==> src/rtl/scrambler_pkg.sv <==
// Shared types and constants for the scrambler XOR stage.
// LFSR seed register window, FSM states and default widths.
package scrambler_pkg;

  localparam int POLY_WIDTH_DEF = 195;
  localparam int DATA_WIDTH_DEF = 32;
  localparam int LEN_WIDTH_DEF  = 16;

  localparam logic [11:0] LFSR_ADDR_FIRST = 12'h0E8;
  localparam logic [11:0] LFSR_ADDR_LAST  = 12'h0EE;

  typedef enum logic [1:0] {
    IDLE  = 2'd0,
    RUN   = 2'd1,
    DRAIN = 2'd2
  } scr_state_t;

  function automatic logic is_seed_addr(
    input logic [11:0] a
  );
    return (a >= LFSR_ADDR_FIRST) &&
           (a <= LFSR_ADDR_LAST);
  endfunction

endpackage

==> src/rtl/scrambler_xor_stage_if.sv <==
// Input/output stream bundle of the scrambler.
// master drives words in and takes them out; slave is the stage.
interface scrambler_xor_stage_if
  import scrambler_pkg::*;
#(
  parameter int DATA_WIDTH = DATA_WIDTH_DEF
);

  logic                  in_valid;
  logic                  in_ready;
  logic [DATA_WIDTH-1:0] in_data;
  logic                  out_valid;
  logic                  out_ready;
  logic [DATA_WIDTH-1:0] out_data;
  logic                  out_last;

  modport master (
    output in_valid,
    output in_data,
    output out_ready,
    input  in_ready,
    input  out_valid,
    input  out_data,
    input  out_last
  );

  modport slave (
    input  in_valid,
    input  in_data,
    input  out_ready,
    output in_ready,
    output out_valid,
    output out_data,
    output out_last
  );

endinterface

==> src/rtl/scr_out_fifo2.sv <==
// Two-entry output FIFO holding {last, data} words.
// Push and pop in one cycle keep the count and ordering.
module scr_out_fifo2 #(
  parameter int WIDTH = 33
) (
  input  logic             clk,
  input  logic             rst,
  input  logic             push,
  input  logic [WIDTH-1:0] push_data,
  input  logic             pop,
  output logic [WIDTH-1:0] head,
  output logic [1:0]       count
);

  logic [WIDTH-1:0] mem [2];
  logic             wr_ptr;
  logic             rd_ptr;
  logic             do_push;
  logic             do_pop;

  assign do_pop  = pop & (count != 2'd0);
  assign do_push = push & ((count != 2'd2) | do_pop);
  assign head    = mem[rd_ptr];

  // storage, pointers and occupancy
  always_ff @(posedge clk) begin
    if (rst) begin
      mem[0] <= '0;
      mem[1] <= '0;
      wr_ptr <= 1'b0;
      rd_ptr <= 1'b0;
      count  <= 2'd0;
    end else begin
      if (do_push) begin
        mem[wr_ptr] <= push_data;
        wr_ptr      <= ~wr_ptr;
      end
      if (do_pop) begin
        rd_ptr <= ~rd_ptr;
      end
      unique case ({do_push, do_pop})
        2'b10:   count <= count + 2'd1;
        2'b01:   count <= count - 2'd1;
        default: count <= count;
      endcase
    end
  end

endmodule

==> src/rtl/scrambler_xor_stage.sv <==
// XORs framed data words with an LFSR keystream slice.
// Optional SCRAMBLER_BYPASS_EN adds a per-frame bypass input.
module scrambler_xor_stage
  import scrambler_pkg::*;
#(
  parameter int POLY_WIDTH = POLY_WIDTH_DEF,
  parameter int DATA_WIDTH = DATA_WIDTH_DEF,
  parameter int KEY_LSB    = 0,
  parameter int LEN_WIDTH  = LEN_WIDTH_DEF
) (
  input  logic                  clk,
  input  logic                  rst,
  input  logic                  start,
  input  logic [LEN_WIDTH-1:0]  frame_len,
  input  logic                  write,
  input  logic [11:0]           addr,
  input  logic [POLY_WIDTH-1:0] lfsr_state,
  output logic                  lfsr_enable,
  output logic                  busy,
  output logic                  done,
  output logic                  seed_err,
`ifdef SCRAMBLER_BYPASS_EN
  input  logic                  bypass,
`endif
  scrambler_xor_stage_if.slave  strm
);

  scr_state_t           state;
  scr_state_t           state_nxt;
  logic [LEN_WIDTH-1:0] remaining;
  logic [1:0]           count;
  logic [DATA_WIDTH:0]  head;
  logic [DATA_WIDTH-1:0] key;
  logic                 accept;
  logic                 pop;
  logic                 last_word;
  logic                 fsm_done;
  logic                 unused_lfsr;

  assign unused_lfsr = ^lfsr_state;

`ifdef SCRAMBLER_BYPASS_EN
  logic bypass_q;

  // keystream is zero and the LFSR is left alone in bypass
  always_comb begin
    key         = bypass_q ? '0 :
                  lfsr_state[KEY_LSB +: DATA_WIDTH];
    lfsr_enable = accept & ~bypass_q;
  end

  // bypass choice held for the whole frame
  always_ff @(posedge clk) begin
    if (rst) begin
      bypass_q <= 1'b0;
    end else if (state == IDLE && start) begin
      bypass_q <= bypass;
    end
  end
`else
  // one LFSR step-group per accepted word
  always_comb begin
    key         = lfsr_state[KEY_LSB +: DATA_WIDTH];
    lfsr_enable = accept;
  end
`endif

  assign busy          = (state != IDLE);
  assign strm.in_ready = (state == RUN) &&
                         (count != 2'd2);
  assign accept        = strm.in_valid &
                         strm.in_ready & ~rst;
  assign strm.out_valid = (count != 2'd0);
  assign pop           = strm.out_valid &
                         strm.out_ready;
  assign strm.out_data = head[DATA_WIDTH-1:0];
  assign strm.out_last = head[DATA_WIDTH];
  assign last_word     =
    (remaining == LEN_WIDTH'(1));
  assign done          = fsm_done & ~rst;

  // next-state and frame completion pulse
  always_comb begin
    state_nxt = state;
    fsm_done  = 1'b0;
    unique case (1'b1)
      (state == IDLE): begin
        if (start) state_nxt = RUN;
      end
      (state == RUN): begin
        if (accept && last_word)
          state_nxt = DRAIN;
      end
      default: begin
        if (pop && count == 2'd1) begin
          state_nxt = IDLE;
          fsm_done  = 1'b1;
        end
      end
    endcase
  end

  // state, word counter and sticky seed guard
  always_ff @(posedge clk) begin
    if (rst) begin
      state     <= IDLE;
      remaining <= '0;
      seed_err  <= 1'b0;
    end else begin
      state <= state_nxt;
      if (state == IDLE && start) begin
        remaining <= (frame_len == '0) ?
                     LEN_WIDTH'(1) : frame_len;
        seed_err  <= 1'b0;
      end else begin
        if (accept)
          remaining <= remaining - LEN_WIDTH'(1);
        if (busy && write && is_seed_addr(addr))
          seed_err <= 1'b1;
      end
    end
  end

  scr_out_fifo2 #(
    .WIDTH (DATA_WIDTH + 1)
  ) u_fifo (
    .clk       (clk),
    .rst       (rst),
    .push      (accept),
    .push_data ({last_word, strm.in_data ^ key}),
    .pop       (pop),
    .head      (head),
    .count     (count)
  );

endmodule

==> src/flat_wrapper.sv <==
// flat-port wrapper written by rule: the top's interface ports become plain ports
module scrambler_xor_stage_flat import scrambler_pkg::*;
#(
  parameter int POLY_WIDTH = POLY_WIDTH_DEF,
  parameter int DATA_WIDTH = DATA_WIDTH_DEF,
  parameter int KEY_LSB    = 0,
  parameter int LEN_WIDTH  = LEN_WIDTH_DEF
)
  (clk, rst, start, frame_len, write, addr, lfsr_state, lfsr_enable, busy, done, seed_err, strm_in_valid, strm_in_data, strm_out_ready, strm_in_ready, strm_out_valid, strm_out_data, strm_out_last);
  scrambler_xor_stage_if #(.DATA_WIDTH(DATA_WIDTH)) strm_i ();
  input  logic clk;
  input  logic rst;
  input  logic start;
  input  logic [LEN_WIDTH-1:0] frame_len;
  input  logic write;
  input  logic [11:0] addr;
  input  logic [POLY_WIDTH-1:0] lfsr_state;
  output logic lfsr_enable;
  output logic busy;
  output logic done;
  output logic seed_err;
  input wire logic [$bits(strm_i.in_valid)-1:0] strm_in_valid;
  input wire logic [$bits(strm_i.in_data)-1:0] strm_in_data;
  input wire logic [$bits(strm_i.out_ready)-1:0] strm_out_ready;
  output wire logic [$bits(strm_i.in_ready)-1:0] strm_in_ready;
  output wire logic [$bits(strm_i.out_valid)-1:0] strm_out_valid;
  output wire logic [$bits(strm_i.out_data)-1:0] strm_out_data;
  output wire logic [$bits(strm_i.out_last)-1:0] strm_out_last;
  assign strm_i.in_valid = strm_in_valid;
  assign strm_i.in_data = strm_in_data;
  assign strm_i.out_ready = strm_out_ready;
  assign strm_in_ready = strm_i.in_ready;
  assign strm_out_valid = strm_i.out_valid;
  assign strm_out_data = strm_i.out_data;
  assign strm_out_last = strm_i.out_last;
  scrambler_xor_stage #(.POLY_WIDTH(POLY_WIDTH), .DATA_WIDTH(DATA_WIDTH), .KEY_LSB(KEY_LSB), .LEN_WIDTH(LEN_WIDTH)) u_core (.clk(clk), .rst(rst), .start(start), .frame_len(frame_len), .write(write), .addr(addr), .lfsr_state(lfsr_state), .lfsr_enable(lfsr_enable), .busy(busy), .done(done), .seed_err(seed_err), .strm(strm_i));
endmodule
==> config.mk <==
export PLATFORM = asap7
export DESIGN_NAME = scrambler_xor_stage_flat
export DESIGN_NICKNAME = d
export VERILOG_FILES = /design/src/rtl/scrambler_pkg.sv /design/src/rtl/scrambler_xor_stage_if.sv /design/src/rtl/scr_out_fifo2.sv /design/src/rtl/scrambler_xor_stage.sv /design/src/flat_wrapper.sv
export SDC_FILE = /design/constraint.sdc
export NUM_CORES = 1
export LEC_CHECK = 0
export BUFFER_PORTS_ARGS = -buffer_cell BUFx2_ASAP7_75t_R
export CORE_MARGIN = 1
export CORE_UTILIZATION = 47
export CORNER = BC
export DETAILED_ROUTE_END_ITERATION = 10
export PLACE_DENSITY_LB_ADDON = 0.3
export SYNTH_ARGS = -nofsm -noshare
export SYNTH_HDL_FRONTEND = slang
export SYNTH_SLANG_ARGS = --single-unit
==> constraint.sdc <==
# times in ps, capacitances in fF
create_clock -name clk -period 240 [get_ports clk]
set_input_delay 12 -clock clk [delete_from_list [all_inputs] [get_ports clk]]
set_output_delay 12 -clock clk [all_outputs]
set_load 5 [all_outputs]
# [Word level (Yosys, flattened, before mapping)]
# Memories as Yosys holds them, arrays and structs flattened. A register that Yosys moved wholly into a read port is not among the register bits.
# Index checks and enable logic that the tools add are counted.
[word_totals] wordCells=69 in_bits=261 mem_count=1 mem_bits_rw=66 output_inout_bits=39 regBits=23
[memory_table] name="u_core.u_fifo.mem" words=2 word_bits=33 read_ports=1 rd_ports_with_merged_regs=1 write_ports=2 line="scr_out_fifo2.sv:15" text="logic [WIDTH-1:0] mem [2];"
[classes] n_bitwise=11 add_sub_neg=3 order_cmp=2 eq_ne=8 reduce_logical=18 n_mux=20
[op_table] op="$mux W16" n=3
[op_table] op="$mux W33" n=1
[op_table] op="$reduce_or A33 Y1" n=1
[op_table] op="$xor A32 B32 Y32" n=1
[op_table] op="$eq A16 B1 Y1 const B" n=1
[op_table] op="$logic_not A16 Y1" n=1
[op_table] op="$sub A16 B1 Y16 const B" n=1
[op_table] op="$ge A12 B8 Y1 const B" n=1
[op_table] op="$le A12 B8 Y1 const B" n=1
[op_table] op="$mux W1" n=11
[op_table] op="$pmux W2 S2" n=2
[op_table] op="$reduce_bool A2 Y1" n=4
[op_table] op="$logic_and A1 B1 Y1" n=7
[op_table] op="$and A1 B1 Y1" n=6
[op_table] op="$eq A2 B1 Y1 const B" n=3
[op_table] op="$mux W2" n=3
[op_table] op="$ne A2 B2 Y1 const B" n=3
[op_table] op="$reduce_or A2 Y1" n=2
[op_table] op="$not A1 Y1" n=3
[op_table] op="$reduce_and A3 Y1" n=1
[op_table] op="$reduce_bool A3 Y1" n=1
[op_table] op="$add A2 B1 Y2 const B" n=1
[op_table] op="$eq A2 B2 Y1 const B" n=1
[op_table] op="$logic_not A2 Y1" n=1
[op_table] op="2 further kinds" n=2

# [Longest topological paths before layout]
# Gate-level depths: netlist (run 1).
[logic_depth] word_depth=10 depth_mapped=7 depth_no_buf=6

# [Hierarchy]
# Synthesis (run 1) repeated with hierarchy kept, for this count alone.
[unflattened] hier_cells=573 hier_area_um2=73.600
[by_module_without_submodules] module="scr_out_fifo2" area_each_um2=49.718 instances=1 cells_per_inst=391
[by_module_without_submodules] module="scrambler_xor_stage" area_each_um2=23.882 instances=1 cells_per_inst=182

# [Worst setup path before layout (run 1)]
# Ideal clock, no wire load.
[synth_path] path_type="flip-flop to flip-flop" startpoint="register u_core.remaining[1]" endpoint="register u_core.remaining[12]" period_less_slack_ps=181.6 path_stages_with_launch=6 arrival_time_ps=166.3 path_slack_ps=58.4 required_time_ps=224.7 cell_sequence="DFFHQNx1 -> AND4x2 -> AND2x4 -> AND3x1 -> AND3x1 -> AO221x2"
[synth_between] elab_chain_cells=3
[synth_lines] element="start: declaration" line="scrambler_xor_stage.sv:30" text="logic [LEN_WIDTH-1:0] remaining;"
[synth_lines] element="start signal: assignment" line="scrambler_xor_stage.sv:112" text="remaining <= (frame_len == '0) ?"
[synth_lines] element="start signal: assignment" line="scrambler_xor_stage.sv:117" text="remaining <= remaining - LEN_WIDTH'(1);"
[synth_lines] element="$sub A16 B1 Y16" line="scrambler_xor_stage.sv:117"
[synth_lines] element="$mux W16" line="scrambler_xor_stage.sv:116" text="if (accept)"
[synth_lines] element="$mux W16" line="scrambler_xor_stage.sv:111" text="if (state == IDLE && start) begin"
# No other way between the ends. The select of a mux whose other input is x is not followed.
# A chain may end at the register's enable or synchronous reset.

==> results of run 1 <==
-- logic make-up after synthesis --
family,count (synthesis)
buffers and inverters,120
xor gates and xnor gates,34
AOI/OAI and AO/OA,151
DFF,90
and+or+nand+nor,173
-- layout make-up --
class | count | area, µm²
Clock buffer | 14 | 1.74
Clock inverter | 2 | 0.175
Fill cell | 749 | 57.7
Inverter | 84 | 3.75
Multi-Input combinational cell | 358 | 38.4
Sequential cell | 90 | 26.3
Tap cell | 90 | 2.62
Timing Repair Buffer | 247 | 18.3
-- repair_timing --
action,4_1_cts,5_1_grt
hold buffers,100,2
setup buffers,0,0
endpoints found under the hold margin,86,2
-- worst min-delay path, delay by kind of cell --
family,cells,cell delay (ps)
buffers and inverters,2,23
AOI/OAI and AO/OA,2,29
-- worst paths after layout --
path	startpoint	endpoint	slack (ps)	cells past startpoint
max	u_core.u_fifo.count[1]	u_core.u_fifo.mem[0][25]	18	6
min	frame_len[2]	u_core.remaining[2]	2	4
max reg2reg	u_core.u_fifo.count[1]	u_core.u_fifo.mem[0][25]	18	6
min reg2reg	u_core.u_fifo.mem[1][10]	u_core.u_fifo.mem[1][10]	43	2
-- synthesized netlist by cell type (all sizes together), types with 3 or more instances --
cell type	count	area share
DFFHQN	90	0.37
INV	84	0.052
OR3	77	0.094
OAI21	65	0.11
OA21	48	0.069
NAND2	38	0.047
BUF	36	0.043
XOR2	32	0.072
AND3	17	0.023
AOI21	13	0.021
AND4	12	0.017
AND2	9	0.012
AO21	8	0.010
NOR2	7	0.0086
AO32	6	0.0098
OR4	4	0.0057
AND5	3	0.0049
AO22	3	0.0057
OR5	3	0.0049
-- per-layer routing --
layer  routed length (µm)  vias up  GRT usage
M1                      -     2352          -
M2                    627     3139      0.219
M3                    715      330      0.180
M4                    184       46     0.0343
M5                     55        0     0.0347
M6                      0        0          0
M7                      0        -          0
-- power groups by stage --
stage	clock network (mW)	logic [mW]	registers, mW
CTS	0.380	0.375	0.619
detailed placement	0	0.328	0.641
global route	0.398	0.391	0.620
global placement	0	0.324	0.640
floorplan	0	0.252	0.638
finish	0.379	0.376	0.619
-- registers in the layout (all words and copies together) (netlist names), named ones only --
signal,count
u_core.u_fifo.rd_ptr,1
u_core.u_fifo.count,2
u_core.remaining,16
u_core.state,2
u_core.u_fifo.wr_ptr,1
u_core.seed_err,1
u_core.u_fifo.mem,66
==> results_dict.tcl, run 1 <==
set metrics [dict create \
    track_usage 0.0955 \
    synthArstFlopShare 0 \
    power_mw 1.37 \
    avgSynthCellArea_um2 0.126 \
    synth.cell_area_um2 71.5 \
    worst_slew_pin_slew_ps 221 \
    setup-tns-final_ps 0 \
    yosys.area_share.adder 0 \
    place_inst 767 \
    pwr-share-seq 0.450 \
    ios 300 \
    area_delta_synth_final_pct 27.6 \
    min_path_type "in -> reg" \
    setup_viol 0 \
    drc 0 \
    p_comb_frac 0.274 \
    power_density_mw_per_mm2 15100 \
    h-tree-depth 3 \
    criticalPathCategory "reg -> reg" \
    overflow 0 \
    mostFrequentLayoutCells "238 x BUFx2, 89 x DFFHQNx1, 81 x INVx1, 77 x OR3x1, 65 x OAI21x1" \
    die_w_um 14.3 \
    synth-compound-area-share 0.239 \
    cell_internal_pwr_uw 972 \
    via_per_inst 6.63 \
    cts_buffers 9 \
    design.die.area_um2 205 \
    synth.yosys.seq_area_share 0.367 \
    layout.nets 1051 \
    yosys_warnings 1 \
    drv_slew 0 \
    clk_latency_ps 49 \
    final_layout_size_suffix_gt1_frac 0.464 \
    wirelength_um 1580 \
    whs_ps 1.73 \
    grt_pass1_vias 5699 \
    layout_setup_ws_ps 18.2 \
    ctsResizeCount 0 \
    first_pass_iters 4 \
    cts.sinks 90 \
    required_ps 277 \
    max_freq_ghz 4.51 \
    dp_hpwl_um 1080 \
    pre_cts_ws_ps 22.0 \
    port_buffers 136 \
    syn_inst 568 \
    skew_ps 3.02 \
    core_area_um2 149 \
    stdcell_count 885 \
    core.rowCount 45 \
    path_buf_inv 2 \
    cp_top_family "simple AND/OR/NAND/NOR gates" \
    synth_seq_cells 90 \
    grt_max_degree 75 \
    cts-root-buf "BUFx4" \
    place_congestion 0.533 \
    initial_core_util 0.480 \
    antenna_left 0 \
    period_share 0.924 \
    p_sw_uw 402 \
    cts_tree "built" \
    path_cells "INVx2 > AO211x2 > INVx4 > AND3x2 > OR3x1 > OAI21x1" \
    p_leak_nw 57.8 \
    synthXorXnorAreaFrac 0.0763 \
    design_area_um2 91.2 \
    clockPowerShare 0.276 \
    grt_pass1_wl_um 2610 \
    place_area_um2 81.9 \
    period_needed_ps 222 \
    worstSetupEndpointType "flip-flop" \
    hold_violations 0 \
    die_y_um 14.3 \
    synth_cell_types 38 \
    final_common_cell "BUFx2" \
    cp_max_fo 32 \
    post_drt_wl_per_cell_um 1.79 \
    ys.flop_type "DFFHQNx1" \
    path_clk_slew_ps 21 \
    fin_util 0.612 \
    synth_simple_gate_area_frac 0.223 \
    cp_slowest_stage_delay_ps 49 \
    ir_worst_vdd_v 0.00465 \
    clk_path_buf_depth 2 \
    via_count 5867 \
    start_kind "flip-flop" \
    slowest_stage "DFFHQNx1" \
    swShare 0.292 \
    status "complete, no violations" \
    n_antenna_cell 0 \
    synth_comb_area_leader "compound AO/OA/AOI/OAI gates" \
    syn-num-nets 829 \
    max_slew_margin 0.310 \
    maxCapViolCount 0 \
    grt_setup_unrepaired "no" \
    initialDrtViolationCount 87 \
    crit_arrival_ps 259 \
]
(Power assumes the default switching activity.)
==> inputs of run 2 (changes only) <==
--- a/config.mk
+++ b/config.mk
@@ -6,10 +6,12 @@
 export NUM_CORES = 1
 export LEC_CHECK = 0
 export BUFFER_PORTS_ARGS = -buffer_cell BUFx2_ASAP7_75t_R
+export CORE_ASPECT_RATIO = 2
 export CORE_MARGIN = 1
 export CORE_UTILIZATION = 47
 export CORNER = BC
 export DETAILED_ROUTE_END_ITERATION = 10
+export HOLD_SLACK_MARGIN = 6.0
 export PLACE_DENSITY_LB_ADDON = 0.3
 export SYNTH_ARGS = -nofsm -noshare
 export SYNTH_HDL_FRONTEND = slang
==> results_dict.tcl, run 2 (same netlist as run 1, synthesis figures left out) <==
set metrics [dict create \
    final_layout_size_suffix_gt1_frac 0.512 \
    layout.nets 1129 \
    period_share 0.951 \
    multiInputGateArea_um2 38.4 \
    core.rowCount 64 \
    setup_viol 0 \
    clk_latency_ps 50 \
    regMostFlops "u_core.u_fifo.mem" \
    drc 0 \
    worst_slew_pin_slew_ps 173 \
    cts-root-buf "BUFx4" \
    die_y_um 19.4 \
    cts_buffers 9 \
    place_congestion 0.511 \
    via_per_inst 6.10 \
    grt_pass1_wl_um 2700 \
    h-tree-depth 3 \
    via_count 6103 \
    ios 300 \
    criticalPathCategory "reg -> out" \
    worstSetupEndpointType "output port" \
    port_buffers 136 \
    power_mw 1.37 \
    initial_core_util 0.476 \
    stdcell_count 1001 \
    post_drt_wl_per_cell_um 1.69 \
    whs_ps 6.66 \
    cts.sinks 90 \
    status "complete, no violations" \
    slowest_stage "DFFHQNx2" \
    grt_setup_unrepaired "no" \
    antenna_left 0 \
    area_delta_synth_final_pct 37.0 \
    first_pass_iters 4 \
    ir_worst_vdd_v 0.00458 \
    path_clk_slew_ps 22 \
    period_needed_ps 228 \
    cp_slowest_stage_delay_ps 71 \
    reg_top3 "u_core.u_fifo.mem x66, u_core.remaining x16" \
    overflow 0 \
    final_common_cell "BUFx2" \
    place_inst 806 \
    cts_hold_buf 166 \
    skew_ps 4.02 \
    min_path_type "in -> reg" \
    hold_violations 0 \
    p_leak_nw 61.1 \
    mostFrequentLayoutCells "315 x BUFx2, 89 x DFFHQNx1, 81 x INVx1, 77 x OR3x1, 65 x OAI21x1" \
    core_area_um2 150 \
    start_kind "flip-flop" \
    maxCapViolCount 0 \
    nFillCells 739 \
    initialDrtViolationCount 151 \
    grt_max_degree 75 \
    max_freq_ghz 4.38 \
    design.die.area_um2 208 \
    power_density_mw_per_mm2 14000 \
    dp_hpwl_um 1140 \
    cp_max_fo 20 \
    track_usage 0.0994 \
    clk_path_buf_depth 2 \
    register_area_um2 26.3 \
    die_w_um 10.7 \
    max_slew_margin 0.460 \
    cts_tree "built" \
    grt_pass1_vias 6131 \
    ctsResizeCount 0 \
    largest_reg_flops 66 \
    required_ps 228 \
    setup-tns-final_ps 0 \
    n_antenna_cell 0 \
    path_cells "BUFx3 > NAND2x1 > OA21x2 > BUFx2" \
    drv_slew 0 \
    post-cts-setup-buffers 0 \
    crit_arrival_ps 216 \
    wirelength_um 1690 \
]
## run 2: power breakdown
group	internal, mW	total [mW]	switching (mW)
Clock	0.120	0.336	0.216
Combinational	0.222	0.416	0.193
Sequential	0.596	0.619	0.0227
Total	0.939	1.37	0.432
## run 2: area by class of cell
class                           count  share of cell area
Clock inverter                      6             0.00819
Sequential cell                    90               0.268
Multi-Input combinational cell    358               0.392
Clock buffer                       10              0.0106
Inverter                           84              0.0383
Tap cell                          128              0.0381
Timing Repair Buffer              325               0.245
## run 2: metal layers
metal | wire length (µm) | global-route usage | share of wire | vias up
M7 | 0 | 0 | 0 | -
M6 | 0 | 0 | 0 | 0
M5 | 84 | 0.0372 | 0.050 | 0
M4 | 153 | 0.0348 | 0.090 | 71
M3 | 899 | 0.221 | 0.53 | 344
M2 | 553 | 0.186 | 0.33 | 3180
M1 | - | - | - | 2508
## run 2: through the flow
stage,instance area (µm²),utilization,worst slack [ps]
2_1_floorplan,71.5,-,58.4
3_3_place_gp,83.1,0.553,23.8
3_5_place_dp,83.1,0.553,20.6
4_1_cts,97.0,0.646,12.8
5_1_grt,97.9,0.652,3.61
6_report,97.9,0.652,11.9
## run 2: path summary, 6_finish.rpt
kind / cells after the start / slack [ps] / endpoint / from
worst max register to register: 6 / 17 / u_core.u_fifo.mem[0][13] / u_core.u_fifo.count[1]
worst min-delay path: 5 / 7 / u_core.u_fifo.mem[0][22] / lfsr_state[22]
worst min register to register: 2 / 43 / u_core.u_fifo.mem[1][18] / u_core.u_fifo.mem[1][18]
worst max-delay path: 4 / 12 / strm_out_data[31] / flip-flop
## run 2: worst max-delay path, delay by kind of cell, from the launching register on
family	cells	cell delay (ps)
compound gates	1	17
simple gates	1	15
flops	1	71
buf+inv	2	57
==> inputs of run 3 (changes only) <==
--- a/config.mk
+++ b/config.mk
@@ -7,7 +7,6 @@
 export LEC_CHECK = 0
 export BUFFER_PORTS_ARGS = -buffer_cell BUFx2_ASAP7_75t_R
 export CORE_ASPECT_RATIO = 2
-export CORE_MARGIN = 1
 export CORE_UTILIZATION = 47
 export CORNER = BC
 export DETAILED_ROUTE_END_ITERATION = 10
==> constraint.sdc (replaced) <==
# times in ps, capacitances in fF
create_clock -name clk -period 240 [get_ports clk]
set_input_delay 24 -clock clk [delete_from_list [all_inputs] [get_ports clk]]
set_output_delay 24 -clock clk [all_outputs]
set_load 5 [all_outputs]
==> results_dict.tcl, run 3 (same netlist as run 1, synthesis figures left out) <==
set metrics [dict create \
    status "complete, no violations" \
    required_ps 216 \
    area_delta_synth_final_pct 26.4 \
    whs_ps 6.42 \
    power_density_mw_per_mm2 16100 \
    place_congestion 0.519 \
    cts.sinks 90 \
    cts_buffers 9 \
    grt_max_degree 75 \
    path_clk_slew_ps 21 \
    initial_core_util 0.476 \
    skew_ps 3.15 \
    period_needed_ps 235 \
    hp-start "strm_in_data[22]" \
    die_y_um 19.4 \
    rr_startpoint "u_core.u_fifo.count[1]" \
    core_area_um2 150 \
    cp-startpoint "u_core.u_fifo.count[1]" \
    max_freq_ghz 4.25 \
    ir_worst_vdd_v 0.00652 \
    grt_setup_unrepaired "no" \
    worst_slew_pin_slew_ps 254 \
    p_sw_uw 406 \
    crit_end "lfsr_enable" \
    crit_arrival_ps 211 \
    min_path_type "in -> reg" \
    hold_violations 0 \
    setup-tns-final_ps 0 \
    largest_reg_flops 66 \
    die_w_um 10.7 \
    drc 0 \
    reg_top3 "u_core.u_fifo.mem x66, u_core.remaining x16" \
    antenna_left 0 \
    dp_hpwl_um 1140 \
    clk_latency_ps 48 \
    ios 300 \
    pwr-share-seq 0.424 \
    max_slew_margin 0.207 \
    timing.rr.end "u_core.u_fifo.mem[0][29]" \
    port_buffers 136 \
    p_comb_frac 0.244 \
    maxCapViolCount 0 \
    swShare 0.279 \
    clockPowerShare 0.332 \
    initialDrtViolationCount 131 \
    core.rowCount 64 \
    cell_internal_pwr_mw 1.05 \
    cts-root-buf "BUFx4" \
    reg2reg_slack_ps 16 \
    post_drt_wl_per_cell_um 1.76 \
    worstSetupEndpointType "output port" \
    n_antenna_cell 0 \
    grt_pass1_vias 5612 \
    final_layout_size_suffix_gt1_frac 0.436 \
    ctsResizeCount 0 \
    p_leak_nw 57.0 \
    fin_util 0.601 \
    cp_max_fo 18 \
    wirelength_um 1560 \
    setup_viol 0 \
    layout.nets 1011 \
    regMostFlops "u_core.u_fifo.mem" \
    h-tree-depth 3 \
    track_usage 0.0917 \
    start_kind "flip-flop" \
    clk_path_buf_depth 2 \
    first_pass_iters 4 \
    cts_tree "built" \
    criticalPathCategory "reg -> out" \
    via_count 5570 \
    final_common_cell "BUFx2" \
    design.die.area_um2 208 \
    reg2reg_depth 6 \
    mostFrequentLayoutCells "197 x BUFx2, 89 x DFFHQNx1, 81 x INVx1, 77 x OR3x1, 65 x OAI21x1" \
    period_share 0.979 \
    drv_slew 0 \
    via_per_inst 6.31 \
    grt_pass1_wl_um 2500 \
    overflow 0 \
]
==> run 3: critical path, cell delays in order (launching register included) <==
cell      delay [ps]
DFFHQNx1          49
INVx2             14
AO211x2           33
INVx4             18
AND2x2            24
BUFx2             20
==> run 3: repair_timing <==
action / in CTS / in global routing
endpoints found under the hold margin: 43 / 15
hold buffers: 49 / 11
endpoints found under the setup margin: 0 / 3
setup buffers: 0 / 2
==> run 3: stage by stage <==
stage	power (mW)	setup slack (ps)	std cells	cell area (µm²)
floorplan	0.890	58.4	568	71.5
global placement	0.967	24.5	805	83.0
detailed placement	0.971	22.2	805	83.0
CTS	1.46	6.15	870	89.4
global route	1.49	0.126	883	90.3
finish	1.46	4.96	883	90.3
==> run 3: power by group through the flow <==
stage                     Combinational (mW)  Clock [mW]  Sequential, mW
after floorplan                        0.252           0           0.638
after global placement                 0.326           0           0.641
after detailed placement               0.329           0           0.641
after CTS                              0.350       0.487           0.619
after global routing                   0.368       0.502           0.619
final                                  0.355       0.484           0.618
==> run 3: area by class of cell <==
| class | count | area [µm²] |
|---|---|---|
| fillers | 823 | 59.9 |
| multi-input cells | 358 | 38.4 |
| flip-flops and latches | 90 | 26.3 |
| repair buffers | 207 | 15.4 |
| inverters | 84 | 3.75 |
| well taps | 128 | 3.73 |
| clock buffers | 14 | 2.42 |
| clock inverters | 2 | 0.394 |
==> run 3: routing by layer <==
layer  global-route usage  routed length (µm)  vias to the layer above
M4                 0.0322                 152                       65
M6                      0                   0                        0
M5                 0.0354                  73                        0
M2                  0.171                 505                     2907
M1                      -                   -                     2272
M3                  0.203                 824                      326
M7                      0                   0                        -
==> run 3: how the worst min path moves through the flow <==
stage	to	cells past startpoint
6_report	u_core.u_fifo.mem[1][22]	4
5_1_grt	u_core.u_fifo.mem[0][30]	4
4_1_cts	u_core.u_fifo.mem[1][23]	4
3_5_place_dp	u_core.remaining[11]	2
3_3_place_gp	u_core.remaining[13]	3
2_1_floorplan	u_core.remaining[13]	2
